**config.mk**
```make
export PLATFORM = asap7
export DESIGN_NAME = ramio_arbiter
export DESIGN_NICKNAME = d
export VERILOG_FILES = /design/src/rtl/ramio_pkg.sv /design/src/rtl/rr_arbiter2.sv /design/src/rtl/ramio_arbiter.sv
export SDC_FILE = /design/constraint.sdc
export NUM_CORES = 1
export LEC_CHECK = 0
export BUFFER_PORTS_ARGS = -buffer_cell BUFx2_ASAP7_75t_R
export CAP_MARGIN = 25
export CORE_MARGIN = 1
export CORE_UTILIZATION = 49
export CORNER = TC
export DETAILED_ROUTE_END_ITERATION = 16
export PLACE_DENSITY = 0.79
export SLEW_MARGIN = 20
export SYNTH_ARGS = -nofsm -noshare
export SYNTH_HDL_FRONTEND = slang
export SYNTH_SLANG_ARGS = --single-unit
```
**constraint.sdc**
```tcl
# times in ps, capacitances in fF
create_clock -name clk -period 380 [get_ports clk]
set_input_delay 76 -clock clk [delete_from_list [all_inputs] [get_ports clk]]
set_output_delay 76 -clock clk [all_outputs]
set_load 5 [all_outputs]
```
**src/rtl/ramio_pkg.sv**
```systemverilog
// rtl/ramio_pkg.sv - shared types and constants for the RAMIO port arbiter
package ramio_pkg;

    localparam int ADDR_W = 32;
    localparam int DATA_W = 32;

    localparam logic [1:0] WR_NONE = 2'b00;
    localparam logic [1:0] WR_BYTE = 2'b01;
    localparam logic [1:0] WR_HALF = 2'b10;
    localparam logic [1:0] WR_WORD = 2'b11;

    localparam logic [2:0] RD_NONE = 3'b000;
    localparam logic [2:0] RD_BYTE = 3'b001;
    localparam logic [2:0] RD_HALF = 3'b010;
    localparam logic [2:0] RD_WORD = 3'b011;
    localparam int         RD_SIGNED = 2;

    typedef enum logic [1:0] {
        ST_IDLE = 2'd0,
        ST_WAIT = 2'd1,
        ST_DONE = 2'd2
    } arb_state_e;

    // A request must be a pure read or a pure write.
    function automatic logic req_legal(input logic [1:0] wt, input logic [2:0] rt);
        return (wt != WR_NONE) ^ (rt != RD_NONE);
    endfunction

endpackage

```
**src/rtl/rr_arbiter2.sv**
```systemverilog
// rtl/rr_arbiter2.sv - two-way round-robin grant with last-grant pointer
module rr_arbiter2 #(
    parameter int RESET_PRIORITY = 0
) (
    input  logic       clk,
    input  logic       rst_n,
    input  logic [1:0] req_i,
    input  logic       accept_i,
    output logic [1:0] grant_o
);

    logic last_q;

    // On a tie, the requester that was not granted last wins.
    always_comb begin
        grant_o = 2'b00;
        case (req_i)
            2'b01:   grant_o = 2'b01;
            2'b10:   grant_o = 2'b10;
            2'b11:   grant_o = last_q ? 2'b01 : 2'b10;
            default: grant_o = 2'b00;
        endcase
    end

    always_ff @(posedge clk or negedge rst_n) begin
        if (!rst_n) begin
            last_q <= (RESET_PRIORITY == 0);
        end else if (accept_i) begin
            last_q <= grant_o[1];
        end
    end

endmodule

```
**src/rtl/ramio_arbiter.sv**
```systemverilog
// rtl/ramio_arbiter.sv - shares the RAMIO port between boot loader and CPU side
module ramio_arbiter
    import ramio_pkg::*;
#(
    parameter int RESET_PRIORITY = 0,
    parameter int TIMEOUT_CYCLES = 4096
) (
    input  logic                clk,
    input  logic                rst_n,
    input  logic                req0_valid,
    output logic                req0_ready,
    input  logic [1:0]          req0_write_type,
    input  logic [2:0]          req0_read_type,
    input  logic [ADDR_W-1:0]   req0_address,
    input  logic [DATA_W-1:0]   req0_data_in,
    output logic                req0_done,
    output logic                req0_error,
    output logic [DATA_W-1:0]   req0_data_out,
    input  logic                req1_valid,
    output logic                req1_ready,
    input  logic [1:0]          req1_write_type,
    input  logic [2:0]          req1_read_type,
    input  logic [ADDR_W-1:0]   req1_address,
    input  logic [DATA_W-1:0]   req1_data_in,
    output logic                req1_done,
    output logic                req1_error,
    output logic [DATA_W-1:0]   req1_data_out,
    output logic                ramio_enable,
    output logic [1:0]          ramio_write_type,
    output logic [2:0]          ramio_read_type,
    output logic [ADDR_W-1:0]   ramio_address,
    output logic [DATA_W-1:0]   ramio_data_in,
    input  logic [DATA_W-1:0]   ramio_data_out,
    input  logic                ramio_data_out_ready,
    input  logic                ramio_busy
);

    arb_state_e        state_q, state_d;
    logic              gnt_q, gnt_d;
    logic              en_q, en_d;
    logic [1:0]        wt_q, wt_d;
    logic [2:0]        rt_q, rt_d;
    logic [ADDR_W-1:0] addr_q, addr_d;
    logic [DATA_W-1:0] wdata_q, wdata_d;
    logic [1:0]        done_q, done_d;
    logic [1:0]        err_q, err_d;
    logic [DATA_W-1:0] dout0_q, dout0_d;
    logic [DATA_W-1:0] dout1_q, dout1_d;
    logic [31:0]       tmo_q, tmo_d;

    logic [1:0]        grant;
    logic              accept;
    logic              sel;
    logic [1:0]        sel_wt;
    logic [2:0]        sel_rt;
    logic [ADDR_W-1:0] sel_addr;
    logic [DATA_W-1:0] sel_data;
    logic              wr_done;
    logic              rd_done;
    logic              timed_out;
    logic [31:0]       tmo_inc;

    rr_arbiter2 #(
        .RESET_PRIORITY (RESET_PRIORITY)
    ) u_rr (
        .clk      (clk),
        .rst_n    (rst_n),
        .req_i    ({req1_valid, req0_valid}),
        .accept_i (accept),
        .grant_o  (grant)
    );

    assign accept     = (state_q == ST_IDLE) && !ramio_busy && (grant != 2'b00);
    assign req0_ready = accept && grant[0];
    assign req1_ready = accept && grant[1];

    assign sel      = grant[1];
    assign sel_wt   = sel ? req1_write_type : req0_write_type;
    assign sel_rt   = sel ? req1_read_type  : req0_read_type;
    assign sel_addr = sel ? req1_address    : req0_address;
    assign sel_data = sel ? req1_data_in    : req0_data_in;

    // The first WAIT cycle is ignored for writes: downstream busy may not have risen yet.
    assign tmo_inc   = tmo_q + 32'(tmo_q != 32'hFFFF_FFFF);
    assign wr_done   = (wt_q != WR_NONE) && (tmo_q != 32'd0) && !ramio_busy;
    assign rd_done   = (rt_q != RD_NONE) && ramio_data_out_ready;
    assign timed_out = (TIMEOUT_CYCLES != 0) && (tmo_inc == 32'(TIMEOUT_CYCLES));

    always_comb begin
        state_d = state_q;
        gnt_d   = gnt_q;
        en_d    = en_q;
        wt_d    = wt_q;
        rt_d    = rt_q;
        addr_d  = addr_q;
        wdata_d = wdata_q;
        done_d  = 2'b00;
        err_d   = 2'b00;
        dout0_d = dout0_q;
        dout1_d = dout1_q;
        tmo_d   = tmo_q;

        case (state_q)
            ST_IDLE: begin
                if (accept) begin
                    gnt_d = sel;
                    if (req_legal(sel_wt, sel_rt)) begin
                        en_d    = 1'b1;
                        wt_d    = sel_wt;
                        rt_d    = sel_rt;
                        addr_d  = sel_addr;
                        wdata_d = sel_data;
                        tmo_d   = 32'd0;
                        state_d = ST_WAIT;
                    end else begin
                        done_d[sel] = 1'b1;
                        err_d[sel]  = 1'b1;
                        state_d     = ST_DONE;
                    end
                end
            end
            ST_WAIT: begin
                tmo_d = tmo_inc;
                if (wr_done || rd_done || timed_out) begin
                    en_d          = 1'b0;
                    wt_d          = WR_NONE;
                    rt_d          = RD_NONE;
                    done_d[gnt_q] = 1'b1;
                    state_d       = ST_DONE;
                    if (rd_done) begin
                        if (gnt_q) dout1_d = ramio_data_out;
                        else       dout0_d = ramio_data_out;
                    end else if (!wr_done) begin
                        err_d[gnt_q] = 1'b1;
                    end
                end
            end
            ST_DONE: begin
                state_d = ST_IDLE;
            end
            default: begin
                state_d = ST_IDLE;
            end
        endcase
    end

    always_ff @(posedge clk or negedge rst_n) begin
        if (!rst_n) begin
            state_q <= ST_IDLE;
            gnt_q   <= 1'b0;
            en_q    <= 1'b0;
            wt_q    <= WR_NONE;
            rt_q    <= RD_NONE;
            addr_q  <= '0;
            wdata_q <= '0;
            done_q  <= 2'b00;
            err_q   <= 2'b00;
            dout0_q <= '0;
            dout1_q <= '0;
            tmo_q   <= 32'd0;
        end else begin
            state_q <= state_d;
            gnt_q   <= gnt_d;
            en_q    <= en_d;
            wt_q    <= wt_d;
            rt_q    <= rt_d;
            addr_q  <= addr_d;
            wdata_q <= wdata_d;
            done_q  <= done_d;
            err_q   <= err_d;
            dout0_q <= dout0_d;
            dout1_q <= dout1_d;
            tmo_q   <= tmo_d;
        end
    end

    assign ramio_enable     = en_q;
    assign ramio_write_type = wt_q;
    assign ramio_read_type  = rt_q;
    assign ramio_address    = addr_q;
    assign ramio_data_in    = wdata_q;
    assign req0_done        = done_q[0];
    assign req1_done        = done_q[1];
    assign req0_error       = err_q[0];
    assign req1_error       = err_q[1];
    assign req0_data_out    = dout0_q;
    assign req1_data_out    = dout1_q;

endmodule

```
==> flow_summary_export.csv, run 1 <==
group,metric,value,unit
worst_setup_path,worstPathMaxFanout,6,
pwr,power.density,16310,mW/mm2
timing,clock-skew-final,6.666,ps
run_status,status,"finished, violations left",
final_layout,final_util,0.6617,
worst_setup_path,end_kind,"register",
floorplanning,coreArea,282.9,um2
floorplanning,num_rows,62,
timing,slew_violations,0,
synthesis,ys.flop_type,"DFFASRHQNx1",
final_layout,syn2layout_area_growth,32.67,%
routing,detail-route-antenna-nets,0,
routing,drcViolationCount,0,
timing,setup_viol,12,
clock_network,clk_latency,87,ps
floorplanning,dieWidth,18.97,um
floorplanning,chipHeight,18.97,um
synthesis,synth_xor_area_frac,0.01250,
run_status,violations,"negative setup slack",
synthesis,syn_area,141.1,um2
place,portBuffers,315,
place,place_inst,1679,
timing,fmax,2.493,GHz
synthesis,synth_top_cell_by_area,"DFFASRHQNx1",
global_route,track_usage,0.1187,
final_layout,nNetsFinal,1775,
clock_network,cts_tree,"done",
routing,m4_length,513,um
synthesis,synth_comb_area_leader,"compound AO/OA/AOI/OAI gates",
timing,whs,10.67,ps
synthesis,avgSynthCellArea,0.1343,um2
timing,period_needed,401.2,ps
routing,dr.pass1.iters,4,
timing,hold_violations,0,
worst_setup_path,cp.required,457,ps
timing,slew_headroom,0.4253,
routing,vias,11808,
routing,via_per_inst,6.802,
worst_setup_path,startpoint_type,"register",
synthesis,synthCells,1051,
pwr,ir_drop,5.881,mV
synthesis,synth_fa_ha_area_frac,0,
timing,fin_ws,-21.17,ps
timing,rsz0062_at_grt,"yes",
final_layout,antennaDiodeCount,0,
routing,drt_iter0_drc,279,
hold_path,hold_path_class,"input port to register",
floorplanning,fp.dieArea,359.8,um2
clock_network,cts.clk_slew.worst_paths,18,ps
global_route,grt_pass1_vias,10862,
routing,avgRoutedWirePerCell,2.041,um
routing,wl_m3,1655,um
clock_network,max-clock-path-buffers,2,
worst_setup_path,cp.arrival,478,ps
place,dpl_worst_slack,-28.33,ps
place,dpl.hpwl,2648,um
global_route,grt_max_degree,74,
pwr,p_leak,148.7,nW
worst_setup_path,path_class,"register to register",
synthesis,synth_cell_types,37,
synthesis,synth_compound_area_frac,0.2163,
final_layout,drive_above_1_share,0.4516,
place,place.gp.congestion,0.5756,
floorplanning,initial_utilization,0.4987,
job,drv_cap,0,
synthesis,async_reset_ff_frac,1.000,
synthesis,synth_area_leaders,"DFFASRHQNx1 47%, AO21x1 10%, OA21x2 5.8%, AND2x2 5.0%, INVx1 5.0%",
routing,m2_length,1160,um
floorplanning,boundaryPins,316,
synthesis,ys_seq_area_frac,0.4675,
clock_network,numCtsBuffers,17,
synthesis,yosys.area_share.simple,0.2162,
synthesis,synth_top_area_share,0.4675,
final_layout,final_cells,1736,
synthesis,yosysWarnings,1,
routing,wirelength,3544,um
clock_network,htreeDepth,4,
clock_network,cts_sinks,174,
global_route,grt_pass1_wl,5538,um
clock_network,cts_root_buffer,"BUFx4",
global_route,overflow,0,
timing,period_share,1.056,
synthesis,ys_ff_latch,174,
timing,tightest_slew,183.9,ps
timing,setup_total_negative_slack,-186.8,ps
[cell families after synthesis]
| kind of cell | Yosys count |
|---|---|
| buffers and inverters | 229 |
| other | 1 |
| AND/OR/NAND/NOR | 335 |
| flip-flops | 174 |
| XOR/XNOR | 11 |
| AO/OA/AOI/OAI | 301 |
[path summary, 6_finish.rpt]
| kind | from | endpoint | slack, ps | cells past startpoint |
|---|---|---|---|---|
| setup reg to reg | tmo_q[20]$_DFFE_PN0P_ | done_q[1]$_DFF_PN0_ | -21 | 9 |
| hold reg to reg | ramio_enable$_DFFE_PN0P_ | ramio_enable$_DFFE_PN0P_ | 64 | 1 |
| min in group asynchronous | rst_n | ramio_address[12]$_DFFE_PN0P_ | 12 | 2 |
| max in group asynchronous | rst_n | tmo_q[6]$_DFFE_PN0P_ | 231 | 3 |
| setup / recovery | tmo_q[20]$_DFFE_PN0P_ | done_q[1]$_DFF_PN0_ | -21 | 9 |
| hold / removal | ramio_data_out[6] | req0_data_out[6]$_DFFE_PN0P_ | 11 | 2 |
[report_power, final]
group	switching, mW	internal (mW)	total, mW
Clock	0.219	0.225	0.444
Sequential	0.123	0.863	0.986
Combinational	0.938	0.685	1.62
[layout make-up]
| class | instances | area (um2) |
|---|---|---|
| multi-input combinational | 648 | 63.29 |
| sequential | 174 | 65.96 |
| tie | 174 | 7.611 |
| tap | 124 | 3.616 |
| timing repair buffer | 422 | 33.78 |
| inverter | 162 | 7.086 |
| clock inverter | 12 | 2.041 |
| fill | 1440 | 95.73 |
| clock buffer | 20 | 3.820 |
[layer usage]
layer	up-vias	global-route usage
M1	4355	-
M7	-	0
M5	4	0.04447
M3	1063	0.2342
M6	0	0
M4	217	0.04567
M2	6169	0.2609
[cells in the final DEF, fill, tap and decap left out, types with 15 or more instances in the layout]
| cell type | n |
|---|---|
| OR2x2 | 75 |
| AND2x2 | 81 |
| INVx1 | 162 |
| NOR2x1 | 72 |
| BUFx6f | 16 |
| AND3x1 | 15 |
| DFFASRHQNx1 | 174 |
| BUFx3 | 87 |
| OAI21x1 | 15 |
| OR4x1 | 28 |
| OR3x1 | 22 |
| TIEHIx1 | 174 |
| OA21x2 | 80 |
| AO21x1 | 162 |
| BUFx2 | 316 |
| BUFx10 | 18 |
[synth_stat cells (14+ instances only)]
master / count
BUFx2: 57
AND3x1: 15
INVx1: 162
DFFASRHQNx1: 174
NOR2x1: 72
AO21x1: 163
AND2x2: 81
OR2x2: 75
OAI21x1: 15
OR3x1: 23
NAND2x1: 14
OR4x1: 28
OA21x2: 80
[metrics by stage]
stage,total power [mW],area [um2]
floorplan,2.174,148.7
detailed placement,2.603,178.4
global route,3.146,187.2
finish,3.054,187.2
CTS,3.051,186.3
global placement,2.590,178.4
[flip-flops by register name (all words and copies together) (netlist names)]
signal            flops
ramio_write_type      2
state_q               2
ramio_data_in        32
ramio_address        32
ramio_read_type       3
tmo_q                32
u_rr.last_q           1
ramio_enable          1
gnt_q                 1
req1_data_out        32
err_q                 2
req0_data_out        32
done_q                2
[critical path, cell delays in order, from the launching register on]
cell and delay [ps]:
DFFASRHQNx1 62, OR4x1 46, BUFx3 23, OR4x1 38, OR4x1 46, OR3x1 32, OA211x2 38, AND5x2 30
AO21x2 35, AO32x2 39
[repair_timing]
item / 4_1_cts / 5_1_grt
hold buffers: 0 / 1
setup buffers: 16 / 7
cloned: 1 / 0
resized for setup: 8 / 2
endpoints found under the setup margin: 14 / 16
pin swaps: 22 / 13
hold endpoints to repair: 0 / 4
(Power assumes the default switching activity.)
==> run 2, diff against run 1 <==
--- a/config.mk
+++ b/config.mk
@@ -5,6 +5,7 @@
 export SDC_FILE = /design/constraint.sdc
 export NUM_CORES = 1
 export LEC_CHECK = 0
+export ABC_AREA = 1
 export BUFFER_PORTS_ARGS = -buffer_cell BUFx2_ASAP7_75t_R
 export CAP_MARGIN = 25
 export CORE_MARGIN = 1
==> run 2 against run 1 <==
Net effect: the flow still finishes with violations (negative setup slack); design area is 1.6% higher; global-route usage is 0.21 points lower; routed wire length is 1.8% lower; power is 1.0% higher; final cell count is 5.9% higher; synthesized cell count is 6.8% higher; die area is 0.43% higher; clock skew is 0.59 ps lower; sequential cell count stayed put; critical path depth is 6 higher; sequential share of layout area is 0.57 points lower; largest cell class unchanged.
==> flow_summary_export.csv, run 2 <==
group,metric,value,unit
clock_network,cts.clk_slew.worst_paths,18,ps
timing,whs,9.387,ps
floorplanning,num_rows,62,
synthesis,synth_top_area_share,0.4652,
global_route,grt_pass1_wl,5415,um
synthesis,ys_top_cells_by_count,"260 x INVx1, 252 x NOR2x1, 203 x AO21x1",
pwr,switching_share,0.4398,
routing,dr.pass1.iters,4,
final_layout,design_area,190.3,um2
worst_setup_path,cp.arrival,472,ps
run_status,status,"finished, violations left",
final_layout,nNetsFinal,1878,
floorplanning,initial_utilization,0.4995,
final_layout,multiInputGateArea,60.75,um2
final_layout,drive_above_1_share,0.3063,
final_layout,regArea,65.96,um2
global_route,grt_pass1_vias,10827,
global_route,grt_max_degree,97,
clock_network,clk_latency,86,ps
clock_network,htreeDepth,4,
timing,fin_ws,-29.29,ps
pwr,ir_drop,7.522,mV
clock_network,max-clock-path-buffers,2,
timing,setup_viol,11,
place,portBuffers,315,
place,place_inst,1797,
worst_setup_path,crit_top_cell,"NOR2x1",
synthesis,ys_seq_area_frac,0.4652,
synthesis,synth_top_cell_by_area,"DFFASRHQNx1",
place,place.gp.congestion,0.6207,
final_layout,syn2layout_area_growth,34.20,%
synthesis,syn_area,141.8,um2
timing,period_share,1.077,
worst_setup_path,max_stage_delay,63,ps
worst_setup_path,cp.required,443,ps
clock_network,cts_sinks,174,
place,dpl.hpwl,2808,um
worst_setup_path,startpoint_type,"register",
pwr,power.density,16210,mW/mm2
synthesis,async_reset_ff_frac,1.000,
final_layout,antennaDiodeCount,0,
timing,rsz0062_at_grt,"yes",
synthesis,avgSynthCellArea,0.1264,um2
job,drv_cap,0,
timing,hold_violations,0,
global_route,track_usage,0.1166,
routing,drcViolationCount,0,
final_layout,layout_commonest_cell,"BUFx2",
final_layout,final_cells,1838,
hold_path,hold_path_class,"input port to async pin",
floorplanning,chipHeight,19.01,um
global_route,grt_busiest_layer,"M2",
floorplanning,boundaryPins,316,
routing,detail-route-antenna-nets,0,
synthesis,ys.flop_type,"DFFASRHQNx1",
worst_setup_path,path_class,"register to register",
worst_setup_path,worstPathBufferInverterCount,1,
global_route,use_m4,0.07388,
clock_network,cts_root_buffer,"BUFx4",
timing,period_needed,409.3,ps
timing,slew_headroom,0.2827,
synthesis,synth_area_leaders,"DFFASRHQNx1 47%, NOR2x1 16%, AO21x1 13%, INVx1 8.0%, BUFx2 2.3%",
pwr,p_leak,139.6,nW
floorplanning,fp.dieArea,361.4,um2
worst_setup_path,end_kind,"register",
timing,tightest_slew,229.5,ps
routing,vias,11380,
floorplanning,coreArea,283.8,um2
global_route,grt.m2_usage,0.2461,
synthesis,ys_ff_latch,174,
timing,fmax,2.443,GHz
pwr,seq_power_share,0.331,
floorplanning,dieWidth,19.01,um
worst_setup_path,worstPathMaxFanout,6,
routing,avgRoutedWirePerCell,1.893,um
pwr,clkPwrFrac,0.143,
clock_network,cts_tree,"done",
clock_network,numCtsBuffers,17,
timing,clock-skew-final,6.077,ps
synthesis,synthCells,1122,
timing,slew_violations,0,
pwr,combPwrFrac,0.526,
worst_setup_path,slowest_stage,"DFFASRHQNx1",
routing,via_per_inst,6.192,
worst_setup_path,crit_family,"simple AND/OR/NAND/NOR gates",
synthesis,synth_cell_types,27,
synthesis,synth.most_common_cell,"INVx1",
routing,wirelength,3479,um
pwr,internal_power,1.728,mW
final_layout,layout_common_cells,"316 x BUFx2, 258 x INVx1, 248 x NOR2x1",
pwr,p_sw,1.357,mW
final_layout,n_fill_cell,1517,
timing,setup_total_negative_slack,-235.6,ps
global_route,overflow,0,
run_status,violations,"negative setup slack",
synthesis,yosysWarnings,1,
routing,drt_iter0_drc,316,
final_layout,final_util,0.6704,
worst_setup_path,crit_chain,"NOR2x1 -> NAND2x1 -> NOR2x1 -> NAND2x2 -> BUFx6f -> OAI21x1 -> NOR2x1 -> NAND2x1 -> XOR2x2 -> NOR2x1 -> NAND3x1 -> NOR2x1 -> AOI21x1 -> AOI21x1 -> OAI21x1",
place,place_area,183.4,um2
global_route,use_m3,0.2247,
-- run 2: changes by cell type in the layout (fill, tap and decap cells not counted), moves of 14 or more --
| cell | before | now |
|---|---|---|
| NOR2x1 | 72 | 248 |
| INVx1 | 162 | 258 |
| OA21x2 | 80 | 6 |
| OR2x2 | 75 | 1 |
| AND2x2 | 81 | 8 |
| AO21x1 | 162 | 202 |
| OR4x1 | 28 | 0 |
| OR3x1 | 22 | 4 |
| BUFx3 | 87 | 104 |
| NAND2x1 | 14 | 28 |
-- run 2: through the flow --
step,setup slack [ps],total power [mW]
after detailed placement,-30.82,2.643
after CTS,-28.13,3.084
after global routing,-36.95,3.183
after global placement,-21.33,2.624
final,-29.29,3.085
after floorplan,-28.11,2.172
-- run 2: cell type report --
type / instances / area share
well taps: 124 / 0.01900
tie cells: 174 / 0.04000
repair buffers: 441 / 0.1853
flip-flops and latches: 174 / 0.3466
inverters: 262 / 0.06061
multi-input cells: 632 / 0.3193
clock inverters: 12 / 0.009961
clock buffers: 19 / 0.01916
-- run 2: per-layer routing --
metal	up-vias	part of all wire	routed length, um
M7	-	0	0
M6	0	0	0
M5	0	0.039	135
M4	149	0.18	622
M3	875	0.46	1603
M2	5934	0.32	1117
M1	4422	-	-
-- run 2: repair_timing --
item / in CTS / in global routing
pin swaps: 9 / 21
hold endpoints to repair: 0 / 6
setup endpoints to repair: 12 / 61
setup buffers: 2 / 7
hold buffers: 0 / 1
resized for setup: 1 / 8
-- run 2: logic make-up (layout without fill, tap and decap cells) --
logic type | after synthesis | after routing | synth area share
xor+xnor | 15 | 15 | 0.01697
other cells | 1 | 174 | 0.0003085
buf+inv | 315 | 734 | 0.1099
flops | 174 | 174 | 0.4652
simple gates | 348 | 348 | 0.2266
compound gates | 269 | 269 | 0.1810
-- run 2: final timing paths --
kind	from	end	slack [ps]	cells after the start
worst max-delay path	tmo_q[23]$_DFFE_PN0P_	ramio_read_type[2]$_DFFE_PN0P_	-29	15
worst min-delay path	rst_n	ramio_address[22]$_DFFE_PN0P_	9	2
worst max register to register	tmo_q[23]$_DFFE_PN0P_	ramio_read_type[2]$_DFFE_PN0P_	-29	15
worst min register to register	ramio_read_type[1]$_DFFE_PN0P_	ramio_read_type[1]$_DFFE_PN0P_	57	1
max in group asynchronous	rst_n	req0_data_out[12]$_DFFE_PN0P_	210	3
min in group clk	ramio_data_out[18]	req0_data_out[18]$_DFFE_PN0P_	10	2
-- run 2: power by group through the flow --
stage / logic, mW / registers [mW] / clock network (mW)
after detailed placement: 1.61 / 1.03 / 0
after global routing: 1.69 / 1.03 / 0.461
final: 1.62 / 1.02 / 0.442
after CTS: 1.62 / 1.02 / 0.446
after global placement: 1.60 / 1.02 / 0
after floorplan: 1.16 / 1.01 / 0
==> run 3, diff against run 2 <==
--- a/config.mk
+++ b/config.mk
@@ -17,3 +17,4 @@
 export SYNTH_ARGS = -nofsm -noshare
 export SYNTH_HDL_FRONTEND = slang
 export SYNTH_SLANG_ARGS = --single-unit
+export TNS_END_PERCENT = 50
==> run 3 against run 2 <==
Net effect: the flow still finishes with violations (negative setup slack); critical path depth is the same; register-to-register slack gained 5 ps; via count grew 0.45%; sequential cell count is the same; clock power is essentially flat; routed wire length is essentially flat; fmax grew 1.2%; power is essentially flat; setup slack gained 4.9 ps; critical path type unchanged; critical endpoint unchanged.
==> flow_summary_export.csv, run 3 (synthesis results as in run 2) <==
group,metric,value,unit
worst_setup_path,reg2regPathDepth,15,
worst_setup_path,path_class,"register to register",
pwr,ir_drop,7.521,mV
pwr,combPwrFrac,0.526,
pwr,internal_power,1.728,mW
worst_setup_path,rrSetupSlack,-24,ps
clock_network,max-clock-path-buffers,2,
timing,clock-skew-final,6.003,ps
timing,period_share,1.064,
pwr,seq_power_share,0.331,
worst_setup_path,startpoint_type,"register",
routing,dr.pass1.iters,4,
clock_network,htreeDepth,4,
worst_setup_path,reg2reg_to,"ramio_read_type[2]$_DFFE_PN0P_",
global_route,overflow,0,
final_layout,layout_commonest_cell,"BUFx2",
clock_network,cts_sinks,174,
global_route,grt_pass1_vias,10822,
floorplanning,coreArea,283.8,um2
pwr,p_leak,139.8,nW
clock_network,cts_tree,"done",
floorplanning,fp.dieArea,361.4,um2
timing,fmax,2.473,GHz
timing,hold_violations,0,
run_status,violations,"negative setup slack",
timing,rsz0062_at_grt,"yes",
routing,vias,11431,
clock_network,cts.clk_slew.worst_paths,18,ps
run_status,status,"finished, violations left",
hold_path,hold_path_class,"input port to async pin",
timing,setup_viol,11,
final_layout,syn2layout_area_growth,34.26,%
pwr,clkPwrFrac,0.144,
global_route,track_usage,0.1166,
worst_setup_path,cp.arrival,467,ps
floorplanning,chipHeight,19.01,um
routing,avgRoutedWirePerCell,1.893,um
final_layout,nNetsFinal,1879,
timing,period_needed,404.4,ps
worst_setup_path,critPathLaunch,"tmo_q[23]$_DFFE_PN0P_",
pwr,p_sw,1.358,mW
job,drv_cap,0,
routing,drcViolationCount,0,
final_layout,drive_above_1_share,0.3067,
routing,via_per_inst,6.216,
global_route,grt_pass1_wl,5415,um
pwr,power.density,16210,mW/mm2
clock_network,clk_latency,86,ps
worst_setup_path,setup.worst_path.end,"ramio_read_type[2]$_DFFE_PN0P_",
clock_network,numCtsBuffers,17,
final_layout,n_fill_cell,1514,
pwr,p_total,3.086,mW
worst_setup_path,worstPathMaxFanout,6,
routing,detail-route-antenna-nets,0,
final_layout,layout_common_cells,"316 x BUFx2, 258 x INVx1, 248 x NOR2x1",
final_layout,antennaDiodeCount,0,
worst_setup_path,end_kind,"register",
place,portBuffers,315,
timing,slew_violations,0,
floorplanning,initial_utilization,0.4995,
place,dpl_worst_slack,-30.82,ps
worst_setup_path,cp.required,443,ps
floorplanning,num_rows,62,
global_route,grt_max_degree,97,
worst_setup_path,reg2reg_from,"tmo_q[23]$_DFFE_PN0P_",
routing,wirelength,3482,um
timing,slew_headroom,0.2953,
timing,tightest_slew,225.5,ps
pwr,switching_share,0.4400,
routing,drt_iter0_drc,336,
place,dpl.hpwl,2808,um
timing,fin_ws,-24.39,ps
place,place.gp.congestion,0.6207,
floorplanning,boundaryPins,316,
clock_network,cts_root_buffer,"BUFx4",
floorplanning,dieWidth,19.01,um
run 3: cell types whose count changed in the layout (fill, tap and decap cells not counted), sizes merged:
cell / previous run / this run
BUF: 460 / 461
run 3: final cells by class:
class,instances,area [um2],share of cell area
clock buffers,19,3.645,0.01915
clock inverters,12,1.895,0.009956
inverters,262,11.53,0.06058
multi-input cells,632,60.75,0.3191
flip-flops and latches,174,65.96,0.3465
well taps,124,3.616,0.01899
tie cells,174,7.611,0.03998
repair buffers,442,35.36,0.1857
run 3: how the worst min path moves through the flow:
stage	startpoint	to	slack [ps]	cells past startpoint
finish	rst_n	ramio_address[22]$_DFFE_PN0P_	10	2
global route	ramio_data_out[9]	req0_data_out[9]$_DFFE_PN0P_	5	2
CTS	rst_n	ramio_address[13]$_DFFE_PN0P_	1	1
detailed placement	ramio_read_type[1]$_DFFE_PN0P_	ramio_read_type[1]$_DFFE_PN0P_	58	1
global placement	ramio_read_type[0]$_DFFE_PN0P_	ramio_read_type[0]$_DFFE_PN0P_	57	1
floorplan	rst_n	u_rr.last_q$_DFFE_PN1P_	49	0
run 3: what timing repair did:
action                                 CTS  global route
setup buffers                            1             9
pin swaps                                9            22
endpoints found under the hold margin    0             6
hold buffers                             0             1
setup endpoints to repair               12            61
resized for setup                        1             8
run 3: power groups by stage:
stage / logic, mW / clock network (mW) / registers (mW)
after floorplan: 1.16 / 0 / 1.01
after global placement: 1.60 / 0 / 1.02
after detailed placement: 1.61 / 0 / 1.03
after CTS: 1.62 / 0.446 / 1.02
after global routing: 1.69 / 0.461 / 1.03
final: 1.62 / 0.443 / 1.02
run 3: stage by stage:
stage	std cells	hold WS [ps]	TNS (ps)	util	instance area, um2
2_1_floorplan	1295	49.33	-270.1	-	149.7
3_3_place_gp	1797	57.29	-1142	0.6462	183.4
3_5_place_dp	1797	57.62	-1590	0.6462	183.4
4_1_cts	1829	1.382	-232.6	0.6663	189.1
5_1_grt	1839	4.712	-342.7	0.6707	190.4
6_report	1839	9.735	-196.3	0.6707	190.4
run 3: metal layers:
metal / part of all wire / wire (um) / vias up / track usage
M1: - / - / 4424 / -
M6: 0 / 0 / 0 / 0
M5: 0.040 / 140 / 0 / 0.03236
M4: 0.18 / 615 / 158 / 0.07388
M7: 0 / 0 / - / 0
M2: 0.32 / 1128 / 5933 / 0.2461
M3: 0.46 / 1598 / 916 / 0.2247
run 3: critical path: stages (launching register included):
cell and delay [ps]:
DFFASRHQNx1 63, NOR2x1 20, NAND2x1 24, NOR2x1 23, NAND2x2 17, BUFx6f 21, OAI21x1 18, NOR2x1 20
NAND2x1 15, XOR2x2 37, NOR2x1 14, NAND3x1 17, NOR2x1 15, AOI21x1 23, AOI21x1 31, OAI21x1 21
